--- config.mk ---
export PLATFORM = ihp-sg13g2
export DESIGN_NAME = usb_reg_master
export DESIGN_NICKNAME = d
export VERILOG_FILES = /design/src/rtl/usb_bus_pkg.sv /design/src/rtl/usb_phase_timer.sv /design/src/rtl/usb_reg_master.sv
export SDC_FILE = /design/constraint.sdc
export NUM_CORES = 1
export LEC_CHECK = 0
export BUFFER_PORTS_ARGS = -buffer_cell sg13g2_buf_1
export CAP_MARGIN = 30
export CORE_ASPECT_RATIO = 0.8
export CORE_MARGIN = 35
export CORE_UTILIZATION = 50
export DETAILED_ROUTE_END_ITERATION = 16
export MAX_ROUTING_LAYER = Metal4
export PLACE_DENSITY = 0.81
export REMOVE_ABC_BUFFERS = 1
export SLEW_MARGIN = 5
export SYNTH_ARGS = -nofsm -noshare
export SYNTH_HDL_FRONTEND = slang
export SYNTH_SLANG_ARGS = --single-unit
--- constraint.sdc ---
create_clock -name clk_usb -period 3.73 [get_ports clk_usb]
set_input_delay 0.746 -clock clk_usb [delete_from_list [all_inputs] [get_ports clk_usb]]
set_output_delay 0.746 -clock clk_usb [all_outputs]
set_load 0.03 [all_outputs]
--- src/rtl/usb_bus_pkg.sv ---
`default_nettype none
// ============================================================================
// Module      : usb_bus_pkg
// Description : Shared definitions for the USB register-bus master: the bus
//               sequencer state enum and the default phase timings.
// Revision    : 1.0 - initial release
// ============================================================================
package usb_bus_pkg;

  typedef enum logic [2:0] {
    ST_IDLE   = 3'd0,
    ST_SETUP  = 3'd1,
    ST_STROBE = 3'd2,
    ST_HOLD   = 3'd3,
    ST_DONE   = 3'd4,
    ST_ERR    = 3'd5   // zero-length command: one dead cycle before DONE
  } bus_state_t;

  localparam int unsigned C_SETUP_DEF  = 1;
  localparam int unsigned C_STROBE_DEF = 2;
  localparam int unsigned C_HOLD_DEF   = 1;

endpackage : usb_bus_pkg
`default_nettype wire

--- src/rtl/usb_phase_timer.sv ---
`default_nettype none
// ============================================================================
// Module      : usb_phase_timer
// Description : Loadable 4-bit down-counter with a zero flag. Loaded with
//               (phase length - 1) on entry to a bus phase; the phase ends in
//               the cycle where o_zero is high. Saturates at zero.
// Ports       : clk_usb    - clock (rising edge)
//               reset      - asynchronous active-high reset
//               i_load     - load i_load_val on the next edge
//               i_load_val - value to load
//               o_zero     - count is zero
// Revision    : 1.0 - initial release
// ============================================================================
module usb_phase_timer (
  input  logic       clk_usb,
  input  logic       reset,
  input  logic       i_load,
  input  logic [3:0] i_load_val,
  output logic       o_zero
);

  logic [3:0] r_count;

  always_ff @(posedge clk_usb or posedge reset) begin
    if (reset) begin
      r_count <= 4'd0;
    end else if (i_load) begin
      r_count <= i_load_val;
    end else if (r_count != 4'd0) begin
      r_count <= r_count - 4'd1;
    end
  end

  assign o_zero = (r_count == 4'd0);

endmodule : usb_phase_timer
`default_nettype wire

--- src/rtl/usb_reg_master.sv ---
`default_nettype none
// ============================================================================
// Module      : usb_reg_master
// Description : Command-driven master for an asynchronous 8-bit register bus
//               with active-low chip enable and read/write strobes. Each byte
//               runs SETUP -> STROBE -> HOLD; a command moves 1..127 bytes at
//               consecutive (wrapping) bytecounts of one register address.
// Config      : USB_MASTER_BURST_EN - when defined, multi-byte commands are
//               honoured; otherwise any nonzero cmd_len moves exactly one byte.
// Ports       : clk_usb, reset           - clock / async active-high reset
//               cmd_valid/ready/write/addr/offset/len - command handshake
//               wr_data/wr_valid/wr_ready - write byte stream
//               rd_data/rd_valid          - read byte stream (no backpressure)
//               done/err                  - completion pulse, err qualifies
//               usb_*                     - register bus pins
// Revision    : 1.0 - initial release
// ============================================================================
module usb_reg_master
  import usb_bus_pkg::*;
#(
  parameter int unsigned pSETUP  = C_SETUP_DEF,
  parameter int unsigned pSTROBE = C_STROBE_DEF,
  parameter int unsigned pHOLD   = C_HOLD_DEF
) (
  input  logic       clk_usb,
  input  logic       reset,
  input  logic       cmd_valid,
  output logic       cmd_ready,
  input  logic       cmd_write,
  input  logic [7:0] cmd_addr,
  input  logic [6:0] cmd_offset,
  input  logic [6:0] cmd_len,
  input  logic [7:0] wr_data,
  input  logic       wr_valid,
  output logic       wr_ready,
  output logic [7:0] rd_data,
  output logic       rd_valid,
  output logic       done,
  output logic       err,
  output logic [7:0] usb_data_o,
  output logic       usb_data_oe,
  input  logic [7:0] usb_data_i,
  output logic [7:0] usb_addr,
  output logic [6:0] usb_addr_bytecount,
  output logic       usb_cen,
  output logic       usb_rdn,
  output logic       usb_wrn
);

  localparam logic [3:0] c_setup_ld  = 4'(pSETUP - 1);
  localparam logic [3:0] c_strobe_ld = 4'(pSTROBE - 1);
  localparam logic [3:0] c_hold_ld   = 4'(pHOLD - 1);

  bus_state_t r_state, w_next;
  logic [7:0] r_addr, r_wdata, r_rd_data;
  logic [6:0] r_bc, r_left, w_len;
  logic       r_write, r_err, r_have, r_armed, r_rd_valid;
  logic       w_tmr_load, w_tmr_zero, w_accept, w_wr_take, w_more;
  logic [3:0] w_tmr_val;

`ifdef USB_MASTER_BURST_EN
  assign w_len = cmd_len;
`else
  assign w_len = (cmd_len != 7'd0) ? 7'd1 : 7'd0;
`endif

  assign w_accept  = cmd_valid & cmd_ready;
  assign w_wr_take = wr_valid & wr_ready;
  assign w_more    = (r_left != 7'd1);

  usb_phase_timer u_timer (
    .clk_usb    (clk_usb),
    .reset      (reset),
    .i_load     (w_tmr_load),
    .i_load_val (w_tmr_val),
    .o_zero     (w_tmr_zero)
  );

  always_ff @(posedge clk_usb or posedge reset) begin
    if (reset) r_state <= ST_IDLE;
    else       r_state <= w_next;
  end

  // Bus pins decode straight from the state register so an asynchronous
  // reset releases the strobes and chip enable immediately.
  always_comb begin
    w_next      = r_state;
    w_tmr_load  = 1'b0;
    w_tmr_val   = c_setup_ld;
    cmd_ready   = 1'b0;
    wr_ready    = 1'b0;
    usb_cen     = 1'b1;
    usb_rdn     = 1'b1;
    usb_wrn     = 1'b1;
    usb_data_oe = 1'b0;
    done        = 1'b0;
    err         = 1'b0;
    case (r_state)
      ST_IDLE: begin
        cmd_ready = r_armed;
        if (cmd_valid && r_armed) begin
          if (w_len == 7'd0) begin
            w_next = ST_ERR;
          end else begin
            w_next     = ST_SETUP;
            w_tmr_load = 1'b1;
            w_tmr_val  = c_setup_ld;
          end
        end
      end
      ST_SETUP: begin
        usb_cen     = 1'b0;
        usb_data_oe = r_write;
        // Offered until the byte is taken; with no stall this is one cycle.
        wr_ready    = r_write & ~r_have;
        if (w_tmr_zero && (!r_write || r_have || wr_valid)) begin
          w_next     = ST_STROBE;
          w_tmr_load = 1'b1;
          w_tmr_val  = c_strobe_ld;
        end
      end
      ST_STROBE: begin
        usb_cen     = 1'b0;
        usb_data_oe = r_write;
        usb_rdn     = r_write;
        usb_wrn     = ~r_write;
        if (w_tmr_zero) begin
          w_next     = ST_HOLD;
          w_tmr_load = 1'b1;
          w_tmr_val  = c_hold_ld;
        end
      end
      ST_HOLD: begin
        usb_cen     = 1'b0;
        usb_data_oe = r_write;
        if (w_tmr_zero) begin
          if (w_more) begin
            w_next     = ST_SETUP;
            w_tmr_load = 1'b1;
            w_tmr_val  = c_setup_ld;
          end else begin
            w_next = ST_DONE;
          end
        end
      end
      ST_DONE: begin
        done   = 1'b1;
        err    = r_err;
        w_next = ST_IDLE;
      end
      ST_ERR:  w_next = ST_DONE;
      default: w_next = ST_IDLE;
    endcase
  end

  always_ff @(posedge clk_usb or posedge reset) begin
    if (reset) begin
      r_addr     <= 8'd0;
      r_bc       <= 7'd0;
      r_left     <= 7'd0;
      r_write    <= 1'b0;
      r_err      <= 1'b0;
      r_wdata    <= 8'd0;
      r_have     <= 1'b0;
      r_armed    <= 1'b0;
      r_rd_data  <= 8'd0;
      r_rd_valid <= 1'b0;
    end else begin
      // Holds cmd_ready low for the first clock out of reset.
      r_armed    <= 1'b1;
      r_rd_valid <= 1'b0;
      if (w_accept) begin
        r_addr  <= cmd_addr;
        r_bc    <= cmd_offset;
        r_left  <= w_len;
        r_write <= cmd_write;
        r_err   <= (w_len == 7'd0);
      end
      if (w_wr_take) begin
        r_wdata <= wr_data;
        r_have  <= 1'b1;
      end
      if (r_state == ST_STROBE && w_tmr_zero && !r_write) begin
        r_rd_data  <= usb_data_i;
        r_rd_valid <= 1'b1;
      end
      if (r_state == ST_HOLD && w_tmr_zero) begin
        r_have <= 1'b0;
        if (w_more) begin
          r_bc   <= r_bc + 7'd1;   // 7-bit wrap 127 -> 0
          r_left <= r_left - 7'd1;
        end
      end
    end
  end

  assign usb_addr           = r_addr;
  assign usb_addr_bytecount = r_bc;
  assign usb_data_o         = r_wdata;
  assign rd_data            = r_rd_data;
  assign rd_valid           = r_rd_valid;

endmodule : usb_reg_master
`default_nettype wire
Word-level counts from Yosys, hierarchy flattened
Index checks and enable logic that the tools add are counted.
{ "totals": {"register_bits": 50, "input_bits": 43, "output_inout_bits": 40, "wordCells": 83} }
{ "classes": {"add_sub_neg": 3, "n_eq_ne": 10, "n_mux": 36, "bitwise_logic": 5, "reduce_logical": 17} }
{ "op_table": {"columns": ["op", "n"], "rows": [
  ["$mux 7", 6],
  ["$mux 1", 20],
  ["$mux 3", 6],
  ["$pmux 3 s5", 1],
  ["$mux 4", 2],
  ["$ne 2x2->1 const B", 4],
  ["$add 7x1->7 const B", 1],
  ["$logic_not 7->1", 1],
  ["$ne 7x1->1 const B", 1],
  ["$reduce_bool 7->1", 1],
  ["$sub 7x1->7 const B", 1],
  ["$eq 3x2->1 const B", 2],
  ["$eq 3x3->1 const B", 2],
  ["$logic_and 1x1->1", 5],
  ["$logic_not 4->1", 1],
  ["$pmux 1 s4", 1],
  ["$reduce_and 4->1", 1],
  ["$reduce_bool 2->1", 2],
  ["$reduce_bool 4->1", 1],
  ["$sub 4x1->4 const B", 1],
  ["$and 1x1->1", 3],
  ["$eq 3x1->1 const B", 1],
  ["$logic_not 3->1", 1],
  ["$reduce_or 3->1", 1],
  ["3 further kinds", 5]
]} }

Longest topological paths before layout
Gate-level depths: netlist (run 1).
{ "depth": {"ltp_word": 7, "ltp_mapped": 8, "mapped_depth_nobuf": 5} }

By module
Synthesis (run 1) repeated with hierarchy kept, for this count alone.
{ "unflattened": {"cells_unflattened": 228, "area_unflattened_um2": 4532.3} }
{ "modules_own_cells": {"columns": ["mod", "n_inst", "cells_each", "area_per_inst_um2", "seq_area_each_um2"], "rows": [
  ["usb_reg_master", 1, 207, 4165.8, 2253.5],
  ["usb_phase_timer", 1, 21, 366.5, 196.0]
]} }

Worst setup path after synthesis (run 1)
No wires, ideal clock.
{ "synth_path": {"path_type": "register to output", "from": "register r_state[0]", "to": "output usb_data_oe", "t_arrival_ns": 0.760, "required_ns": 2.984, "slack_ns": 2.224, "path_stages_with_launch": 5, "path_buffers": 1, "cell_sequence": "dfrbpq_1 > buf_16 > nor2_2 > or2_1 > nor2_1"} }
{ "synth_between": {"elab_chain_cells": 3, "word_cells_on_any_way": 5, "cone_classes": "eq/ne (3); mux (1); reduce/logical (1)"} }
{ "synth_lines": {"columns": ["element", "line", "rtl"], "rows": [
  ["from (decl)", "usb_reg_master.sv:54", "bus_state_t r_state, w_next;"],
  ["from (signal assigned)", "usb_reg_master.sv:81", "else r_state <= w_next;"],
  ["$eq 3x2->1 / $eq 3x1->1 (equally long branches)", "usb_reg_master.sv:98", "case (r_state)"],
  ["$reduce_or 3->1 (no source line) (*)", null, null],
  ["$mux 1 (*)", "usb_reg_master.sv:98", null],
  ["to (decl)", "usb_reg_master.sv:41", "output logic usb_data_oe,"]
]} }
Mark *: on every way between the ends. The rest lies on a longest branch, timed or not.

Final worst setup path (run 1)
{ "layout_path": {"from": "register r_state[1]", "to": "output usb_rdn"} }
{ "layout_between": {"elab_chain_cells": 2} }
{ "layout_lines": {"columns": ["element", "line", "rtl"], "rows": [
  ["$eq 3x2->1", "usb_reg_master.sv:98", null],
  ["$mux 1", "usb_reg_master.sv:98", null],
  ["to (decl)", "usb_reg_master.sv:46", "output logic usb_rdn,"]
]} }
Every way passes these cells.

==> results.py, run 1 <==
metrics = {
    "run_status": {
        "status": "finished clean",
    },
    "setup_path": {
        "crit_type": "flip-flop to output pin",
        "reg2reg_depth": 7,
        "end_kind": "output pin",
        "crit_start": "r_state[1]",
        "cp.arrival_ps": 1200,
        "setup.worst_path.start_class": "flip-flop",
        "worst-path-max-fanout": 6,
        "r2r_setup_slack_ps": 2280,
        "cp.required_ps": 2980,
        "cp-endpoint": "usb_rdn",
        "r2r_start": "r_state[1]",
        "r2r_end": "rd_data[3]",
    },
    "drt": {
        "drt-initial-drc-count": 91,
        "drc": 0,
        "dr_total_vias": 1866,
        "vias_per_cell": 5.85,
        "wirelength_um": 9630,
        "routedWlPerCell_um": 30.2,
        "firstDrtPassIters": 4,
        "ant_nets": 0,
    },
    "clock_network": {
        "ctsHoldBuffers": 0,
        "ctsResizeCount": 0,
        "postCtsSetupBuffers": 0,
        "htreeDepth": 3,
        "cts_tree": "built",
        "clk_pin_slew_ps": 50,
        "cts_buffers": 9,
        "clock-sinks": 50,
        "root_buffer": "buf_4",
        "clock_latency_ps": 230,
        "clock_path_buffers": 2,
    },
    "worst_hold_path": {
        "min_path_type": "flip-flop to flip-flop",
        "hold_start": "r_left[6]",
    },
    "grt": {
        "grt_pass1_vias": 1954,
        "grt_start_max_net_pins": 9,
        "antenna_found_initial": 0,
        "grt_pass1_wl_um": 14200,
        "overflow": 0,
        "groute.usage.overall": 0.0682,
    },
    "synth": {
        "ys_ff_latch": 50,
        "syn_avg_cell_area_um2": 19.6,
        "netlist_area_um2": 4230,
        "synth_cells": 216,
        "yosysWarnings": 1,
        "synth_cell_types": 30,
        "ys_seq_area_frac": 0.580,
    },
    "placed_design": {
        "dp.cells": 304,
        "io_buffers": 82,
        "dpl_cell_area_um2": 4790,
        "gp_congestion": 0.657,
        "dp_hpwl_um": 7860,
    },
    "finish": {
        "stdcell_area_um2": 4960,
        "fin_nets": 358,
        "n_antenna_cell": 0,
        "final_cells": 319,
        "syn_to_final_growth_pct": 17.3,
        "drive_above_1_share": 0.0376,
        "fin_util": 0.608,
    },
    "floorplan": {
        "dieArea_um2": 26300,
        "coreArea_um2": 8150,
        "start_util": 0.518,
        "taps": 0,
        "fp.dieH_um": 152,
        "die_x_um": 173,
        "num_rows": 21,
        "io_pins": 83,
    },
    "power": {
        "p_leak_nw": 225,
        "ir_drop_uv": 2410,
        "p_per_area_nw_per_um2": 407,
    },
    "sta": {
        "fmax_mhz": 513,
        "setup_viol": 0,
        "finalMaxSlewViolations": 0,
        "worst_pin_slew_ps": 305,
        "min_period_over_period": 0.523,
        "rsz0062_at_grt": "false",
        "drv_fanout": 0,
        "finalWorstPathRequiredPeriod_ps": 1950,
        "hold_viol_final": 0,
        "slew_headroom": 0.878,
        "skew_ps": 7.62,
        "fin_setup_tns_ps": 0,
    },
    "run": {
        "cap_violations": 0,
    },
}
[metrics by stage]
step	hold WS (ps)	setup WS, ps	power, mW
after floorplan	270	1900	1.60
after global placement	292	2080	1.81
after detailed placement	287	2070	1.83
after CTS	305	1780	2.04
after global routing	329	1690	2.13
final	305	1780	2.02
[flip-flops by register name, summed over array words and instances, names as in the netlist]
register / count
rd_data: 8
usb_data_o: 8
r_err: 1
u_timer.r_count: 4
r_armed: 1
r_write: 1
r_left: 7
r_state: 3
usb_addr_bytecount: 7
usb_addr: 8
rd_valid: 1
r_have: 1
[report_power, final]
group,switching (mW),internal [mW]
Clock,0.117,0.0938
Sequential,0.101,1.04
Combinational,0.422,0.246
[worst max-delay path, cell delays in order (launching register included)]
cell and delay [ps]:
dfrbpq_1 210, buf_1 150, inv_1 60, nor3_1 220
nand2_1 140, buf_1 180
[routing by layer]
layer   GRT usage  vias to the layer above  routed length (um)
Metal5          -                        -                   0
Metal3     0.0688                       32                3580
Metal4          0                        0                 153
Metal2      0.136                      842                5900
Metal1          -                      992                   -
[cells in the mapped netlist]
cell type,count,area [um^2]
a21o_1,5,63.5
a21oi_1,13,118
a221oi_1,1,14.5
a22oi_1,7,75.9
and2_1,3,27.2
and3_1,2,25.4
and4_1,2,29.0
buf_1,1,7.26
buf_16,1,45.4
buf_2,5,45.4
buf_4,1,14.5
buf_8,1,23.6
dfrbpq_1,50,2450
inv_1,13,70.8
mux2_1,25,454
nand2_1,18,131
nand2b_1,6,54.4
nand3_1,7,63.5
nand3b_1,3,38.1
nand4_1,3,32.7
nor2_1,16,116
nor2_2,2,21.8
nor3_1,6,54.4
nor3_2,1,16.3
nor4_1,4,43.5
o21ai_1,14,127
or2_1,3,27.2
or4_1,1,14.5
tiehi,1,7.26
xnor2_1,1,14.5
[worst min-delay path by stage]
stage	slack (ps)	depth (start not counted)	end
after floorplan	270	1	r_left[6]
final	300	1	r_left[6]
after detailed placement	290	1	r_left[6]
after global routing	330	1	u_timer.r_count[3]
after CTS	300	1	r_left[6]
after global placement	290	1	r_left[6]
[placed cells by master (no fill, tap or decap), drive strengths merged]
cell type    n
nand3        7
tiehi        1
dfrbpq      50
a221oi       1
nand3b       3
nor3         7
or2          3
buf        106
nand2b       6
a21o         5
and3         2
and4         2
and2         3
nor4         4
nor2        18
mux2        25
a22oi        7
inv         19
a21oi       13
o21ai       14
or4          1
nand2       18
xnor2        1
nand4        3
[final cells by class]
class / instances / area [um^2]
Fill cell: 419 / 3200
Sequential cell: 50 / 2450
Multi-Input combinational cell: 143 / 1560
Timing Repair Buffer: 97 / 704
Clock buffer: 9 / 131
Inverter: 13 / 70.8
Clock inverter: 6 / 32.7
Tie cell: 1 / 7.26
[cells by family after synthesis]
family | Yosys count | synth area share
DFF | 50 | 0.580
buffers and inverters | 22 | 0.0490
AOI/OAI and AO/OA | 40 | 0.0944
other | 1 | 0.00172
and+or+nand+nor | 77 | 0.164
xor gates and xnor gates | 1 | 0.00344
muxes | 25 | 0.107
(Power assumes the default switching activity.)
==> run 2, diff against run 1 <==
- ABC_AREA: not set -> 1
- CORE_UTILIZATION: 50 -> 46
- PLACE_DENSITY: 0.81 -> 0.78
- clock period: 3.73 -> 1.7 ns (I/O delays scaled with it)
==> results.py, run 2 <==
metrics = {
    "synth": {
        "yosysWarnings": 1,
        "ys.flop_type": "dfrbpq_1",
        "synth_largest_area_cell": "dfrbpq_1",
        "yosysMostFrequentCell": "dfrbpq_1",
        "ys_ff_latch": 50,
        "ys_seq_area_frac": 0.574,
        "synthTopCellsByArea": "dfrbpq_1 57%, mux2_1 10%, nand2_1 7.1%",
        "synthTopCellsByCount": "50 x dfrbpq_1, 42 x nand2_1, 24 x mux2_1",
        "synth_cells": 238,
        "syn_avg_cell_area_um2": 17.9,
        "netlist_area_um2": 4260,
        "synth_top_area_frac": 0.574,
        "synth_cell_types": 24,
    },
    "finish": {
        "fin_nets": 383,
        "stdcell_area_um2": 5070,
        "final_common_cell": "buf_1",
        "drive_above_1_share": 0.0727,
        "final_cell_mix": "93 x buf_1, 50 x dfrbpq_1, 42 x nand2_1, 28 x inv_1, 24 x mux2_1",
        "nFillCells": 498,
        "n_antenna_cell": 0,
        "syn_to_final_growth_pct": 19.0,
    },
    "drt": {
        "vias_per_cell": 5.40,
        "firstDrtPassIters": 4,
        "drt-initial-drc-count": 76,
        "routedWlPerCell_um": 27.5,
        "wirelength_um": 9460,
        "drc": 0,
        "ant_nets": 0,
        "dr_total_vias": 1858,
    },
    "clock_network": {
        "clock_latency_ps": 230,
        "clock-sinks": 50,
        "cts_tree": "built",
        "root_buffer": "buf_4",
        "clk_pin_slew_ps": 50,
        "clock_path_buffers": 2,
        "postCtsSetupBuffers": 0,
        "ctsResizeCount": 0,
        "htreeDepth": 3,
        "ctsHoldBuffers": 0,
        "cts_buffers": 9,
    },
    "sta": {
        "rsz0062_at_grt": "false",
        "finalWorstPathRequiredPeriod_ps": 1380,
        "skew_ps": 3.72,
        "fin_setup_tns_ps": 0,
        "hold_viol_final": 0,
        "finalMaxSlewViolations": 0,
        "slew_headroom": 0.879,
        "min_period_over_period": 0.810,
        "fmax_mhz": 726,
        "setup_viol": 0,
        "drv_fanout": 0,
        "worst_pin_slew_ps": 303,
    },
    "floorplan": {
        "num_rows": 22,
        "fp.dieH_um": 156,
        "taps": 0,
        "io_pins": 83,
        "start_util": 0.477,
        "coreArea_um2": 8940,
        "dieArea_um2": 27700,
        "die_x_um": 178,
    },
    "placed_design": {
        "dp_hpwl_um": 7990,
        "dpl_cell_area_um2": 4910,
        "io_buffers": 82,
        "gp_congestion": 0.683,
    },
    "setup_path": {
        "cpPeakStageDelay_ps": 270,
        "setup.worst_path.start_class": "flip-flop",
        "cp.required_ps": 1360,
        "cp_slowest_cell": "dfrbpq_1",
        "cp.arrival_ps": 1040,
        "crit_start": "r_state[0]",
        "path_cells": "nand2_1, nor2_1, and2_1, buf_1",
        "r2r_start": "r_state[0]",
        "end_kind": "output pin",
        "worst-path-max-fanout": 7,
        "crit_type": "flip-flop to output pin",
    },
    "run_status": {
        "status": "finished clean",
    },
    "grt": {
        "overflow": 0,
        "groute.usage.overall": 0.0625,
        "antenna_found_initial": 0,
        "grt_pass1_wl_um": 13600,
        "grt_pass1_vias": 1974,
        "grt_start_max_net_pins": 9,
    },
    "power": {
        "ir_drop_uv": 7080,
        "p_per_area_nw_per_um2": 890,
        "p_leak_nw": 263,
    },
    "worst_hold_path": {
        "hold_start": "u_timer.r_count[3]",
        "min_path_type": "flip-flop to flip-flop",
    },
    "run": {
        "cap_violations": 0,
    },
}
==> run 2: cell types whose count changed after synthesis, sizes merged, moves of 3 or more <==
cell and delta:
a21o -5, nor4 -4, a21oi -7, o21ai -4, nand2 +29, buf -5, nand3b -3, nand3 +8
inv +11, nor2b +10
==> run 2: critical path, delay by kind of cell (launching register included) <==
family                 cells  cell delay (ps)
DFF                        1              270
buffers and inverters      1              170
and+or+nand+nor            3              370
==> run 2: final cells by class <==
cell class | instances | area [um^2] | area share
clock inverter | 6 | 32.7 | 0.00644
sequential | 50 | 2450 | 0.483
inverter | 24 | 142 | 0.0279
multi-input combinational | 159 | 1610 | 0.318
tie | 1 | 7.26 | 0.00143
clock buffer | 9 | 131 | 0.0258
timing repair buffer | 95 | 699 | 0.138
==> run 2: report_power, final <==
part | internal (mW) | total [mW] | switching [mW]
Combinational | 0.565 | 1.57 | 1.01
Clock | 0.206 | 0.456 | 0.250
Sequential | 2.29 | 2.49 | 0.198
==> run 2: worst paths after layout <==
kind / depth (start not counted) / endpoint / slack (ps)
setup / recovery: 4 / wr_ready / 320
hold / removal: 2 / u_timer.r_count[3] / 280
setup reg to reg: 7 / rd_data[0] / 450
hold reg to reg: 2 / u_timer.r_count[3] / 280
max in group asynchronous: 4 / r_left[2] / 900
min in group asynchronous: 3 / r_state[2] / 470
==> run 2: per-stage QoR <==
step	std cells	hold WS (ps)	utilization	total power, mW	setup WS [ps]
floorplan	234	254	-	3.60	278
CTS	344	284	0.567	4.57	326
global route	344	267	0.567	4.76	264
finish	344	280	0.567	4.52	323
global placement	329	268	0.549	4.07	466
detailed placement	329	270	0.549	4.12	414
==> run 2: logic make-up after synthesis <==
logic type | after synthesis | share of synthesized area
buffers and inverters | 28 | 0.0455
and+or+nand+nor | 111 | 0.219
other | 1 | 0.00170
DFF | 50 | 0.574
xor gates and xnor gates | 3 | 0.0102
AOI/OAI and AO/OA | 21 | 0.0468
muxes | 24 | 0.102
==> run 2: metal layers <==
metal	GRT usage	vias up	routed length, um
Metal5	-	-	0
Metal4	0	0	99
Metal3	0.0858	21	4830
Metal2	0.0953	817	4530
Metal1	-	1020	-
